<file path="src/rtl/fetch_prefetch.sv">
// fetch_prefetch: instruction-fetch front end with a DEPTH-entry prefetch
// buffer. Requests go out in program order and responses return in the same
// order. Entries are allocated when a request is issued and filled when its
// response arrives. Decode consumes the oldest entry once it has been filled.
// A misaligned fetch address produces an exception entry and halts issue
// until the next flush. Responses to requests made before a flush are
// counted and then discarded.
module fetch_prefetch #(
    parameter int                ADDR_W      = 32,
    parameter int                INSTR_W     = 32,
    parameter int                DEPTH       = 4,
    parameter int                EX_W        = 4,
    parameter logic [ADDR_W-1:0] RESET_PC    = '0,
    parameter logic [EX_W-1:0]   EX_MISALIGN = '0
) (
    input  logic               clk,
    input  logic               reset,
    output logic               mem_req_valid,
    output logic [ADDR_W-1:0]  mem_req_addr,
    input  logic               mem_req_ready,
    input  logic               mem_resp_valid,
    input  logic [INSTR_W-1:0] mem_resp_data,
    output logic               out_valid,
    output logic [INSTR_W-1:0] out_instr,
    output logic [ADDR_W-1:0]  out_pc,
    output logic [EX_W-1:0]    out_exception,
    output logic               out_exception_valid,
    input  logic               stall,
    input  logic               flush,
    input  logic [ADDR_W-1:0]  flush_addr
);

    localparam int PTR_W = $clog2(DEPTH);
    localparam int CNT_W = PTR_W + 1;
    // The outstanding-response counter is two bits wider than a pointer.
    // This leaves room when flushes are stacked on top of responses that
    // have not yet been drained.
    localparam int OUT_W = PTR_W + 2;
    localparam logic [CNT_W-1:0] DEPTH_C   = CNT_W'(DEPTH);
    localparam logic [OUT_W-1:0] OUT_LIMIT = OUT_W'(2 * DEPTH);

    // Scalar state
    logic [ADDR_W-1:0] fetch_pc_q, fetch_pc_d;
    logic [PTR_W-1:0]  alloc_q, alloc_d;
    logic [PTR_W-1:0]  fill_q, fill_d;
    logic [PTR_W-1:0]  head_q, head_d;
    logic [CNT_W-1:0]  count_q, count_d;
    logic [CNT_W-1:0]  pend_q, pend_d;     // live requests still waiting for data
    logic [OUT_W-1:0]  drop_q, drop_d;     // pre-flush responses still to discard
    logic              halted_q, halted_d;

    // Buffer entries
    logic [ADDR_W-1:0]  pc_q    [DEPTH];
    logic [INSTR_W-1:0] instr_q [DEPTH];
    logic [EX_W-1:0]    exc_q   [DEPTH];
    logic               excv_q  [DEPTH];
    logic               filled_q[DEPTH];

    // Decoded per-cycle events
    logic              aligned;
    logic              room;
    logic              req_valid;
    logic              issue;
    logic              misalign_alloc;
    logic              resp_drop;
    logic              resp_fill;
    logic              head_valid;
    logic              consume;
    logic [OUT_W-1:0]  total_out;
    logic [DEPTH-1:0]  alloc_we;
    logic [DEPTH-1:0]  fill_we;

    // Decode the issue, response and consume events for this cycle
    always_comb begin
        aligned   = (fetch_pc_q[1:0] == 2'b00);
        room      = !flush && !halted_q && (count_q < DEPTH_C);
        total_out = drop_q + OUT_W'(pend_q);
        // The outstanding bound only applies when flushes are stacked
        // back-to-back on slow memory. It never limits the normal flow.
        req_valid      = reset && room && aligned && (total_out < OUT_LIMIT);
        issue          = req_valid && mem_req_ready;
        misalign_alloc = room && !aligned;
        resp_drop      = mem_resp_valid && (drop_q != '0);
        resp_fill      = mem_resp_valid && (drop_q == '0) && (pend_q != '0);
        head_valid     = (count_q != '0) && filled_q[head_q];
        consume        = head_valid && !stall && !flush;
    end

    // Per-entry write enables for allocation and response fill
    generate
        for (genvar gi = 0; gi < DEPTH; gi++) begin : g_we
            assign alloc_we[gi] = (issue || misalign_alloc) && (alloc_q == PTR_W'(gi));
            assign fill_we[gi]  = resp_fill && (fill_q == PTR_W'(gi));
        end
    endgenerate

    // Next state for the fetch PC, pointers, counters and halt flag
    always_comb begin
        fetch_pc_d = fetch_pc_q;
        alloc_d    = alloc_q;
        fill_d     = fill_q;
        head_d     = head_q;
        count_d    = count_q;
        pend_d     = pend_q;
        drop_d     = drop_q;
        halted_d   = halted_q;
        if (flush) begin
            fetch_pc_d = flush_addr;
            alloc_d    = '0;
            fill_d     = '0;
            head_d     = '0;
            count_d    = '0;
            pend_d     = '0;
            halted_d   = 1'b0;
            // Every request still in flight becomes a drop. A response that
            // arrives in the flush cycle itself has already been discarded.
            drop_d     = total_out - OUT_W'(mem_resp_valid && (total_out != '0));
        end else begin
            if (issue) begin
                fetch_pc_d = fetch_pc_q + ADDR_W'(4);
                alloc_d    = alloc_q + 1'b1;
            end
            if (misalign_alloc) begin
                alloc_d  = alloc_q + 1'b1;
                halted_d = 1'b1;
            end
            if (resp_drop) begin
                drop_d = drop_q - 1'b1;
            end
            if (resp_fill) begin
                fill_d = fill_q + 1'b1;
            end
            if (consume) begin
                head_d = head_q + 1'b1;
            end
            count_d = count_q + CNT_W'(issue || misalign_alloc) - CNT_W'(consume);
            pend_d  = pend_q + CNT_W'(issue) - CNT_W'(resp_fill);
        end
    end

    // Scalar state registers
    always_ff @(posedge clk or negedge reset) begin
        if (!reset) begin
            fetch_pc_q <= RESET_PC;
            alloc_q    <= '0;
            fill_q     <= '0;
            head_q     <= '0;
            count_q    <= '0;
            pend_q     <= '0;
            drop_q     <= '0;
            halted_q   <= 1'b0;
        end else begin
            fetch_pc_q <= fetch_pc_d;
            alloc_q    <= alloc_d;
            fill_q     <= fill_d;
            head_q     <= head_d;
            count_q    <= count_d;
            pend_q     <= pend_d;
            drop_q     <= drop_d;
            halted_q   <= halted_d;
        end
    end

    // Buffer entries: a flush invalidates them; otherwise allocate and fill
    always_ff @(posedge clk or negedge reset) begin
        if (!reset) begin
            for (int i = 0; i < DEPTH; i++) begin
                pc_q[i]     <= '0;
                instr_q[i]  <= '0;
                exc_q[i]    <= '0;
                excv_q[i]   <= 1'b0;
                filled_q[i] <= 1'b0;
            end
        end else if (flush) begin
            for (int i = 0; i < DEPTH; i++) begin
                filled_q[i] <= 1'b0;
            end
        end else begin
            for (int i = 0; i < DEPTH; i++) begin
                if (alloc_we[i]) begin
                    pc_q[i]     <= fetch_pc_q;
                    instr_q[i]  <= '0;
                    exc_q[i]    <= misalign_alloc ? EX_MISALIGN : '0;
                    excv_q[i]   <= misalign_alloc;
                    filled_q[i] <= misalign_alloc;
                end
                if (fill_we[i]) begin
                    instr_q[i]  <= mem_resp_data;
                    filled_q[i] <= 1'b1;
                end
            end
        end
    end

    assign mem_req_valid = req_valid;
    assign mem_req_addr  = fetch_pc_q;

    // The head-entry outputs are zero whenever the head entry is not deliverable.
    assign out_valid           = head_valid;
    assign out_instr           = head_valid ? instr_q[head_q] : '0;
    assign out_pc              = head_valid ? pc_q[head_q]    : '0;
    assign out_exception       = head_valid ? exc_q[head_q]   : '0;
    assign out_exception_valid = head_valid && excv_q[head_q];

endmodule

</file>
<file path="config.mk">
export PLATFORM = asap7
export DESIGN_NAME = fetch_prefetch
export DESIGN_NICKNAME = d
export VERILOG_FILES = /design/src/rtl/fetch_prefetch.sv
export SDC_FILE = /design/constraint.sdc
export NUM_CORES = 1
export LEC_CHECK = 0
export BUFFER_PORTS_ARGS = -buffer_cell BUFx4_ASAP7_75t_R
export CORE_MARGIN = 1.5
export CORE_UTILIZATION = 45
export CORNER = TC
export DETAILED_ROUTE_END_ITERATION = 12
export PLACE_DENSITY = 0.65
export SLEW_MARGIN = 20
export SYNTH_ARGS = -nofsm -noshare
export SYNTH_HDL_FRONTEND = slang
export SYNTH_SLANG_ARGS = --single-unit
</file>
<file path="constraint.sdc">
# times in ps, capacitances in fF
create_clock -name clk -period 560 [get_ports clk]
set_input_delay 84 -clock clk [delete_from_list [all_inputs] [get_ports clk]]
set_output_delay 84 -clock clk [all_outputs]
set_load 0.5 [all_outputs]
</file>
# ---- Word level (Yosys, flattened, before mapping)
# Cells that the tools add are included.
dict set report totals {
  register_bits 313
  in_bits 70
  elab_cells 154
  output_inout_bits 103
  latch_bits 0
  ram_bits 0
  mem_count 0
  mem_bits_ro 0
}
dict set report classes {
  addsub 11
  bitwise 2
  n_eq_ne 6
  n_shift 0
  n_div 0
  reduce_logical 58
  muxes 50
  mul 0
  magnitude_cmp 3
}
# cell n
set op_table {}
lappend op_table {{32-bit two-way mux} 16}
lappend op_table {{32-bit binary-select mux with 2-bit select} 2}
lappend op_table {{32-bit by 3-bit adder with 32-bit output (second input constant)} 1}
lappend op_table {{4-bit two-way mux} 6}
lappend op_table {{1-bit logical AND} 23}
lappend op_table {{3-bit nonzero test} 7}
lappend op_table {{2-bit nonzero test} 9}
lappend op_table {{2-bit AND reduction} 8}
lappend op_table {{1-bit two-way mux} 14}
lappend op_table {{2-bit two-way mux} 7}
lappend op_table {{4-bit binary-select mux with 2-bit select} 1}
lappend op_table {{2-bit equality test (second input constant)} 4}
lappend op_table {{4-bit nonzero test} 2}
lappend op_table {{2-bit by 1-bit adder with 2-bit output (second input constant)} 3}
lappend op_table {{3-bit by 1-bit adder with 3-bit output} 2}
lappend op_table {{2-bit zero test} 3}
lappend op_table {{3-bit two-way mux} 2}
lappend op_table {{3-bit by 1-bit subtractor with 3-bit output} 2}
lappend op_table {{4-bit by 3-bit adder with 4-bit output} 1}
lappend op_table {{1-bit binary-select mux with 2-bit select} 2}
lappend op_table {{2-bit by 1-bit equality test with 1-bit output (second input constant)} 2}
lappend op_table {{1-bit zero test} 4}
lappend op_table {{4-bit zero test} 1}
lappend op_table {{4-bit less-than comparator (second input constant)} 1}
lappend op_table {{7 further kinds} 7}

# ---- Depth between registers and ports, before layout
# Gate-level depths: netlist (run 1).
dict set report depth {
  word_depth 12
  mapped_depth 11
}

# ---- Least setup slack after synthesis (run 1)
# No wires, ideal clock.
dict set report synth_path {
  path_kind {register to register}
  startpoint {register pend_q[1]}
  endpoint {register pend_q[2]}
  t_arrival_ps 392.4
  stages_incl_launch_ff 11
  slack_ps 148.8
  path_cell_list {DFFASRHQNx1 -> AOI211x1 -> AO211x2 -> XNOR2x2 -> BUFx2 -> AND3x1 -> OA21x2 -> FAx1 -> XNOR2x2 -> XNOR2x2 -> AND2x2}
}
dict set report synth_between {
  elab_chain_cells 7
  word_cells_on_any_way 9
  classes_between {add/sub (3); order compare (1); mux (1); reduce/logical (4)}
}
# item line_no
set synth_lines {}
lappend synth_lines {{from (decl)} 48} ;# logic [CNT_W-1:0] pend_q, pend_d;
lappend synth_lines {{from (signal assigned)} 158} ;# pend_q <= pend_d;
lappend synth_lines {{4-bit by 3-bit adder with 4-bit output} 77} ;# total_out = drop_q + OUT_W'(pend_q);
lappend synth_lines {{4-bit less-than comparator} 80} ;# req_valid = reset && room && aligned && (total_out < OUT_LIMIT);
lappend synth_lines {{1-bit logical AND} 80}
lappend synth_lines {{1-bit logical AND} 81} ;# issue = req_valid && mem_req_ready;
lappend synth_lines {{3-bit by 1-bit adder with 3-bit output} 137} ;# pend_d = pend_q + CNT_W'(issue) - CNT_W'(resp_fill);
lappend synth_lines {{3-bit by 1-bit subtractor with 3-bit output (*)} 137}
lappend synth_lines {{3-bit two-way mux (*)} 107} ;# if (flush) begin
lappend synth_lines {{via pend_d[2]} 48}
# The timed path passes the listed nets; every way through them passes the cells marked *.
# A chain may end at the register's enable or synchronous reset.

# ---- Worst setup path in the final report (run 1)
dict set report layout_path {
  startpoint {register head_q[0]}
  endpoint {output out_pc[31]}
}
dict set report layout_between {
  elab_chain_cells 6
  word_cells_on_any_way 9
  classes_between {mux (7); bitwise (1); reduce/logical (1)}
}
# item line_no
set layout_lines {}
lappend layout_lines {{from (decl)} 46} ;# logic [PTR_W-1:0] head_q, head_d;
lappend layout_lines {{from (signal assigned)} 147} ;# head_q <= '0;
lappend layout_lines {{from (signal assigned)} 156} ;# head_q <= head_d;
lappend layout_lines {{2-bit NOT with 3-bit output (implied by the code) (*)} {85, 201}}
lappend layout_lines {{1-bit binary-select mux with 2-bit select} 85} ;# head_valid = (count_q != '0) && filled_q[head_q];
lappend layout_lines {{1-bit two-way mux (implied by the code) (2 in series)} 85}
lappend layout_lines {{1-bit logical AND} 85}
lappend layout_lines {{32-bit two-way mux (*)} 201} ;# assign out_pc = head_valid ? pc_q[head_q] : '0;
lappend layout_lines {{to (decl)} 25} ;# output logic [ADDR_W-1:0] out_pc,
# Every way passes the cells marked *; elsewhere a longest branch is shown, timed or not. The select of a mux whose other input is x is not followed.

==> impl_metrics.env, run 1 <==
export IMPL_status="complete, no violations"
export IMPL_grt_pass1_wl_um=8600
export IMPL_die_area_um2=692
export IMPL_maxCapViolCount=0
export IMPL_overflow=0
export IMPL_slew_violations=0
export IMPL_ys_seq_elements=313
export IMPL_cts_tree="built"
export IMPL_power_total_mw=1.84
export IMPL_max_slew_margin_pct=22.5
export IMPL_gp_congestion=0.552
export IMPL_setup_viol=0
export IMPL_tightest_slew_ps=248
export IMPL_required_ps=476
export IMPL_yosysTopAreaCell="DFFASRHQNx1"
export IMPL_synth_main_ff_cell="DFFASRHQNx1"
export IMPL_leakage_nw=214
export IMPL_async_flop_share_pct=100
export IMPL_ys_types=37
export IMPL_routed_wl_um=5610
export IMPL_io_buffers=168
export IMPL_wire_per_inst_um=2.47
export IMPL_p_per_area_nw_per_um2=6520
export IMPL_fin_util_pct=52.8
export IMPL_cp_cell_sequence="NAND2x1 -> OA211x2 -> OAI21x1 -> INVx2 -> BUFx6f -> OA21x2 -> BUFx4"
export IMPL_setup_tns_ps=0
export IMPL_clk_latency_ps=91
export IMPL_switchingPower_mw=0.584
export IMPL_core_area_um2=534
export IMPL_die_h_um=26.3
export IMPL_cp_start_kind="flop"
export IMPL_num_antenna_cells=0
export IMPL_hold_viol=0
export IMPL_p_int_mw=1.25
export IMPL_fmax_mhz=1880
export IMPL_cp_slowest_cell="DFFASRHQNx1"
export IMPL_area_growth_pct=15.4
export IMPL_start_util_pct=45.8
export IMPL_path_buf_inv=3
export IMPL_clock_sink_count=313
export IMPL_period_needed_ps=533
export IMPL_arrival_ps=449
export IMPL_netlist_area_um2=244
export IMPL_ant_nets=0
export IMPL_worstSetupPathType="flop to output port"
export IMPL_cts_resized=0
export IMPL_pwr_share_clk_pct=27.1
export IMPL_drt_m2_wl_um=2170
export IMPL_first_pass_iters=7
export IMPL_critPathMaxStageDelay_ps=95
export IMPL_nets=2157
export IMPL_synth_common_cells="313 x DFFASRHQNx1, 275 x NAND2x1, 250 x INVx1, 201 x OA21x2, 141 x OA211x2"
export IMPL_route_detailed_drc=0
export IMPL_vdd_drop_max_v=0.00267
export IMPL_row_count=85
export IMPL_syn_inst=1688
export IMPL_synthTopCellsByArea="DFFASRHQNx1 49%, NAND2x1 9.8%, OA21x2 8.4%, AO22x1 6.9%, OA211x2 6.7%"
export IMPL_synth_area_per_cell_um2=0.145
export IMPL_clock_root_buffer="BUFx8"
export IMPL_end_kind="output port"
export IMPL_critPathMaxFanout=40
export IMPL_crit_family="buffers and inverters"
export IMPL_p_seq_share_pct=42.9
export IMPL_ios=173
export IMPL_swShare_pct=31.8
export IMPL_synth_top_area_share_pct=48.5
export IMPL_r2r_end="pc_q[11]"
export IMPL_track_usage_pct=9.50
export IMPL_timing_rr_start="mem_req_addr[1]"
export IMPL_drive_above_1_share_pct=30.7
export IMPL_yosysWarnings=1
export IMPL_ctsHtreeMaxLevel=1
export IMPL_via_per_inst=7.56
export IMPL_grt_max_degree=141
export IMPL_fin_skew_ps=9.19
export IMPL_finalCritPeriodShare_pct=95.2
export IMPL_rsz0062_at_grt="no"
export IMPL_clock_path_buffers=3
export IMPL_wl_m3_um=2710
export IMPL_ff2ff_path_depth=6
export IMPL_cts_setup_buffers=0
export IMPL_num_fill_cells=2750
export IMPL_rrSetupSlack_ps=109
export IMPL_initialDrtViolationCount=343
export IMPL_hold_path_class="input pin to async pin"
export IMPL_die_w_um=26.3
export IMPL_dp_hpwl_um=3500
export IMPL_p_comb_share_pct=30.0
export IMPL_worst_path_stages=7
export IMPL_cts_made_buffers=19
export IMPL_num_vias=17100
export IMPL_grt_pass1_vias=15100
export IMPL_wl_m4_um=544
export IMPL_synth_most_common_cell="DFFASRHQNx1"
export IMPL_path_clk_slew_ps=17
export IMPL_synth_seq_area_share_pct=48.5
-- area by class of cell --
class                           instances  area [um2]  share of cell area [%]
Clock inverter                          5       0.729                   0.258
Multi-Input combinational cell        988         105                    37.1
Tie cell                              317        13.9                    4.92
Sequential cell                       313         119                    42.1
Timing Repair Buffer                  195        21.2                    7.52
Inverter                              250        11.0                    3.89
Clock buffer                           29        6.93                    2.46
Tap cell                              170        4.96                    1.76
-- cell usage in the layout, fill, tap and decap left out, types with 2 or more instances in the layout --
cell           n
DFFASRHQNx1  313
TIEHIx1      313
NAND2x1      275
INVx1        248
OA21x2       201
BUFx4        167
OA211x2      141
AO22x1       129
AO21x1        46
NOR2x1        30
AND2x2        29
XNOR2x2       27
OR3x1         19
BUFx16f       18
BUFx3         16
AO32x1        13
AND3x1        12
OR4x1         11
OAI21x1       10
AND4x1        10
BUFx8          8
BUFx2          6
NAND3x1        5
NOR3x1         4
OA31x2         4
TIELOx1        4
BUFx6f         4
OR2x2          3
AOI211x1       3
FAx1           3
BUFx10         3
AO31x2         2
XNOR2x1        2
OR5x1          2
INVx2          2
BUFx24         2
-- power by group through the flow --
| stage | Sequential, mW | Combinational (mW) | Clock, mW |
|---|---|---|---|
| floorplan | 0.778 | 0.472 | 0 |
| global placement | 0.800 | 0.540 | 0 |
| detailed placement | 0.800 | 0.544 | 0 |
| CTS | 0.789 | 0.547 | 0.505 |
| global route | 0.796 | 0.580 | 0.524 |
| finish | 0.788 | 0.551 | 0.499 |
-- metrics by stage --
step | instances | setup slack (ps) | hold slack [ps] | instance area (um2)
2_1_floorplan | 2003 | 149 | 54.9 | 258
3_3_place_gp | 2228 | 73.9 | 57.4 | 273
3_5_place_dp | 2228 | 68.5 | 57.1 | 273
4_1_cts | 2263 | 25.9 | 0.755 | 281
5_1_grt | 2267 | 7.31 | 0.0157 | 282
6_report | 2267 | 26.9 | 3.95 | 282
-- registers in the layout (all words and copies together) (netlist names) --
register,flops
filled_q,4
count_q,3
fill_q,2
head_q,2
pend_q,3
drop_q,4
alloc_q,2
mem_req_addr,32
instr_q,128
excv_q,4
pc_q,128
halted_q,1
-- kinds of logic (layout without fill, tap and decap cells) --
group           Yosys count  count (layout)  synth area share [%]
other cells               2             317                0.0358
compound gates          552             552                  25.7
flops                   313             313                  48.5
simple gates            402             402                  14.8
fa+ha+maj                 4               4                 0.304
xor+xnor                 30              30                  1.98
buf+inv                 385             479                  8.59
-- how the worst max path moves through the flow --
stage,from,endpoint,slack (ps)
6_report,head_q[0],out_pc[31],27
5_1_grt,head_q[0],out_instr[23],7
3_3_place_gp,flush,pc_q[7],74
4_1_cts,head_q[0],out_pc[1],26
3_5_place_dp,flush,pc_q[10],69
2_1_floorplan,pend_q[1],pend_q[2],149
-- metal layers --
metal / track usage [%] / up-vias / part of all wire [%]
M1: - / 6107 / -
M2: 23.6 / 9822 / 39
M5: 1.95 / 0 / 3.2
M4: 2.06 / 153 / 9.7
M6: 0 / 0 / 0
M7: 0 / - / 0
M3: 18.9 / 1056 / 48
-- repair_timing --
item / in CTS / in global routing
hold buffers: 1 / 0
endpoints found under the setup margin: 0 / 0
hold endpoints to repair: 13 / 0
No activity file was read; power rests on OpenSTA's default activity.
==> run 2: changes to the inputs <==
--- a/config.mk
+++ b/config.mk
@@ -6,9 +6,9 @@
 export NUM_CORES = 1
 export LEC_CHECK = 0
 export BUFFER_PORTS_ARGS = -buffer_cell BUFx4_ASAP7_75t_R
-export CORE_MARGIN = 1.5
 export CORE_UTILIZATION = 45
 export CORNER = TC
+export CTS_CLUSTER_DIAMETER = 5
 export DETAILED_ROUTE_END_ITERATION = 12
 export PLACE_DENSITY = 0.65
 export SLEW_MARGIN = 20
==> impl_metrics.env, run 2 (synthesis results as in run 1) <==
export IMPL_drive_above_1_share_pct=32.5
export IMPL_die_h_um=25.3
export IMPL_swShare_pct=30.0
export IMPL_ctsHtreeMaxLevel=2
export IMPL_track_usage_pct=10.7
export IMPL_clk_latency_ps=100
export IMPL_die_w_um=25.3
export IMPL_leakage_nw=235
export IMPL_pwr_share_clk_pct=43.9
export IMPL_p_per_area_nw_per_um2=8090
export IMPL_fmax_mhz=1860
export IMPL_end_kind="output port"
export IMPL_top_usage_layer="M2"
export IMPL_placed_cells=2229
export IMPL_clock_sink_count=313
export IMPL_gp_congestion=0.583
export IMPL_io_buffers=168
export IMPL_gr_usage_m4_pct=2.89
export IMPL_dp_hpwl_um=3530
export IMPL_stdcell_area_um2=296
export IMPL_setup_viol=0
export IMPL_cts_made_buffers=49
export IMPL_area_growth_pct=21.1
export IMPL_routed_wl_um=5720
export IMPL_cts_tree="built"
export IMPL_tightest_slew_ps=343
export IMPL_nets=2186
export IMPL_setup_tns_ps=0
export IMPL_p_seq_share_pct=33.1
export IMPL_path_clk_slew_ps=12
export IMPL_rsz0062_at_grt="no"
export IMPL_ant_nets=0
export IMPL_worstSetupPathType="flop to output port"
export IMPL_use_m3_pct=21.0
export IMPL_initialDrtViolationCount=452
export IMPL_required_ps=476
export IMPL_grt_pass1_vias=15700
export IMPL_dpl_instance_area_um2=273
export IMPL_status="finished with violations"
export IMPL_grt_pass1_wl_um=8760
export IMPL_num_vias=17400
export IMPL_maxCapViolCount=0
export IMPL_clock_root_buffer="BUFx8"
export IMPL_m2_usage_pct=25.9
export IMPL_row_count=86
export IMPL_period_needed_ps=536
export IMPL_final_cell_mix="313 x DFFASRHQNx1, 313 x TIEHIx1, 275 x NAND2x1"
export IMPL_p_int_mw=1.68
export IMPL_fin_skew_ps=11.6
export IMPL_switchingPower_mw=0.718
export IMPL_vdd_drop_max_v=0.00311
export IMPL_pre_cts_ws_ps=84.0
export IMPL_via_per_inst=7.48
export IMPL_finalCritPeriodShare_pct=95.8
export IMPL_core_area_um2=540
export IMPL_p_comb_share_pct=23.0
export IMPL_ios=173
export IMPL_die_area_um2=640
export IMPL_violations="max-slew violations"
export IMPL_overflow=0
export IMPL_wire_per_inst_um=2.46
export IMPL_first_pass_iters=4
export IMPL_slew_violations=24
export IMPL_cp_start_kind="flop"
export IMPL_start_util_pct=45.2
export IMPL_route_detailed_drc=0
export IMPL_arrival_ps=452
export IMPL_power_total_mw=2.39
export IMPL_clock_path_buffers=3
export IMPL_setup_ws_ps=23.5
export IMPL_max_slew_margin_pct=-7.11
export IMPL_hold_viol=0
export IMPL_hold_path_class="input pin to async pin"
export IMPL_instances_no_fill=2325
export IMPL_grt_max_degree=173
export IMPL_critPathMaxFanout=39
export IMPL_num_antenna_cells=0
[run 2: cell types whose count changed in the layout (fill, tap and decap cells not counted), sizes merged]
cell,delta
INV,+19
BUF,+32
CKINVDC,+5
[run 2: power by group through the flow]
stage / combinational [mW] / clock, mW / sequential (mW)
floorplan: 0.472 / 0 / 0.778
global placement: 0.536 / 0 / 0.802
detailed placement: 0.541 / 0 / 0.802
CTS: 0.545 / 1.06 / 0.794
global route: 0.579 / 1.09 / 0.802
finish: 0.550 / 1.05 / 0.793
[run 2: timing repair]
item / CTS / global route
resized for setup: 0 / 1
setup buffers: 0 / 0
hold endpoints to repair: 38 / 0
setup endpoints to repair: 0 / 38
hold buffers: 1 / 0
[run 2: stage by stage]
stage / util (%) / hold slack (ps)
2_1_floorplan: - / 54.9
3_3_place_gp: 50.5 / 57.1
3_5_place_dp: 50.5 / 57.4
4_1_cts: 54.5 / 8.08
5_1_grt: 54.8 / 4.21
6_report: 54.8 / 9.53
[run 2: worst max-delay path, cell delays in order (launching register included)]
cell	delay, ps
DFFASRHQNx1	68
BUFx3	42
OA211x2	54
OAI21x1	25
INVx3	44
BUFx6f	50
OA21x2	32
BUFx4	25
[run 2: worst paths after layout]
path,start,depth (start not counted),endpoint,slack [ps]
min,reset,2,instr_q[95],10
max reg2reg,pend_q[1],7,pc_q[60],84
max,head_q[1],7,out_pc[10],24
min in group clk,mem_resp_data[31],2,instr_q[127],14
min reg2reg,excv_q[2],1,excv_q[2],58
max in group asynchronous,reset,5,mem_req_addr[12],353
[run 2: routing by layer]
| layer | routed length (um) | part of all wire [%] | vias to the layer above |
|---|---|---|---|
| M1 | - | - | 6191 |
| M2 | 2150 | 38 | 9867 |
| M3 | 2720 | 48 | 1132 |
| M4 | 630 | 11 | 192 |
| M5 | 215 | 3.8 | 0 |
| M6 | 0 | 0 | 0 |
| M7 | 0 | 0 | - |
[run 2: cell type report]
class,count,area [um2]
timing repair buffer,194,21.4
sequential,313,119
multi-input combinational,988,105
clock inverter,29,4.14
tap,172,5.02
clock buffer,62,17.4
inverter,250,11.0
tie,317,13.9
fill,2797,244
==> run 3: changes to the inputs <==
--- a/config.mk
+++ b/config.mk
@@ -6,11 +6,10 @@
 export NUM_CORES = 1
 export LEC_CHECK = 0
 export BUFFER_PORTS_ARGS = -buffer_cell BUFx4_ASAP7_75t_R
-export CORE_UTILIZATION = 45
+export CORE_ASPECT_RATIO = 1.75
+export CORE_UTILIZATION = 40
 export CORNER = TC
-export CTS_CLUSTER_DIAMETER = 5
 export DETAILED_ROUTE_END_ITERATION = 12
-export PLACE_DENSITY = 0.65
 export SLEW_MARGIN = 20
 export SYNTH_ARGS = -nofsm -noshare
 export SYNTH_HDL_FRONTEND = slang
==> impl_metrics.env, run 3 (synthesis results as in run 1) <==
export IMPL_status="complete, no violations"
export IMPL_clk_latency_ps=93
export IMPL_first_pass_iters=4
export IMPL_required_ps=476
export IMPL_r2r_end="instr_q[24]"
export IMPL_leakage_nw=216
export IMPL_initialDrtViolationCount=505
export IMPL_fmax_mhz=1880
export IMPL_die_h_um=34.7
export IMPL_clock_sink_count=313
export IMPL_hold_slack_ps=8.79
export IMPL_grt_max_degree=125
export IMPL_via_per_inst=7.21
export IMPL_ios=173
export IMPL_max_slew_margin_pct=15.6
export IMPL_hold_viol=0
export IMPL_grt_pass1_vias=15300
export IMPL_period_needed_ps=533
export IMPL_cts_tree="built"
export IMPL_final_cell_mix="313 x DFFASRHQNx1, 313 x TIEHIx1, 275 x NAND2x1"
export IMPL_vdd_drop_max_v=0.00235
export IMPL_cts_made_buffers=18
export IMPL_die_w_um=20.7
export IMPL_overflow=0
export IMPL_path_clk_slew_ps=18
export IMPL_hold_path_class="input pin to async pin"
export IMPL_io_buffers=168
export IMPL_num_vias=16900
export IMPL_track_usage_pct=9.58
export IMPL_arrival_ps=449
export IMPL_cp_start_kind="flop"
export IMPL_setup_tns_ps=0
export IMPL_ant_nets=0
export IMPL_ctsHtreeMaxLevel=1
export IMPL_instances_no_fill=2340
export IMPL_ff2ff_path_depth=6
export IMPL_finalCritPeriodShare_pct=95.2
export IMPL_setup_viol=0
export IMPL_core_area_um2=604
export IMPL_drive_above_1_share_pct=30.8
export IMPL_rrSetupSlack_ps=130
export IMPL_p_per_area_nw_per_um2=6440
export IMPL_die_area_um2=718
export IMPL_clock_path_buffers=3
export IMPL_route_detailed_drc=0
export IMPL_worstSetupPathType="flop to output port"
export IMPL_grt_pass1_wl_um=8800
export IMPL_maxCapViolCount=0
export IMPL_rsz0062_at_grt="no"
export IMPL_area_growth_pct=16.2
export IMPL_gp_congestion=0.535
export IMPL_fin_skew_ps=12.7
export IMPL_slew_violations=0
export IMPL_timing_rr_start="pend_q[0]"
export IMPL_tightest_slew_ps=270
export IMPL_start_util_pct=40.5
export IMPL_row_count=120
export IMPL_nets=2162
export IMPL_placed_cells=2299
export IMPL_dp_hpwl_um=3730
export IMPL_power_total_mw=1.83
export IMPL_critPathMaxFanout=25
export IMPL_wire_per_inst_um=2.47
export IMPL_clock_root_buffer="BUFx8"
export IMPL_end_kind="output port"
export IMPL_routed_wl_um=5790
export IMPL_num_antenna_cells=0
-- run 3: how the worst max path moves through the flow --
stage,start,end,slack (ps)
after floorplan,pend_q[1],pend_q[2],149
after global placement,reset,pc_q[81],85
after detailed placement,reset,pc_q[78],79
after CTS,head_q[0],out_instr[5],20
after global routing,head_q[1],out_pc[27],4
final,head_q[1],out_pc[27],27
-- run 3: worst max-delay path, cell delays in order, from the launching register on --
cell	delay [ps]
DFFASRHQNx1	70
BUFx3	44
OA211x2	56
OAI21x1	22
INVx2	34
BUFx3	53
OA21x2	35
BUFx4	26
-- run 3: power breakdown --
| group | internal, mW | switching (mW) |
|---|---|---|
| Sequential | 0.686 | 0.102 |
| Clock | 0.254 | 0.234 |
| Combinational | 0.308 | 0.244 |
-- run 3: area by class of cell --
class,instances,area [um2]
Fill cell,3006,320
Sequential cell,313,119
Multi-Input combinational cell,988,105
Timing Repair Buffer,201,21.8
Tie cell,317,13.9
Inverter,250,11.0
Tap cell,240,7.00
Clock buffer,28,6.81
Clock inverter,3,0.277
-- run 3: through the flow --
step           cell area, um2  setup WS, ps  util [%]
4_1_cts                   282          19.9      46.7
3_3_place_gp              275          85.0      45.5
3_5_place_dp              275          78.9      45.5
5_1_grt                   284          3.78      47.1
6_report                  284          26.8      47.1
2_1_floorplan             258           149         -
-- run 3: routing by layer --
| layer | vias up | track usage [%] | wire (um) |
|---|---|---|---|
| M5 | 0 | 1.47 | 101 |
| M6 | 0 | 0 | 0 |
| M4 | 83 | 2.24 | 561 |
| M2 | 9725 | 21.5 | 2070 |
| M1 | 6114 | - | - |
| M3 | 961 | 21.2 | 3050 |
| M7 | - | 0 | 0 |
-- run 3: timing repair --
action | CTS | global route
setup buffers | 0 | 5
hold buffers | 1 | 0
setup endpoints to repair | 0 | 11
endpoints found under the hold margin | 21 | 0
gates resized for setup | 0 | 0
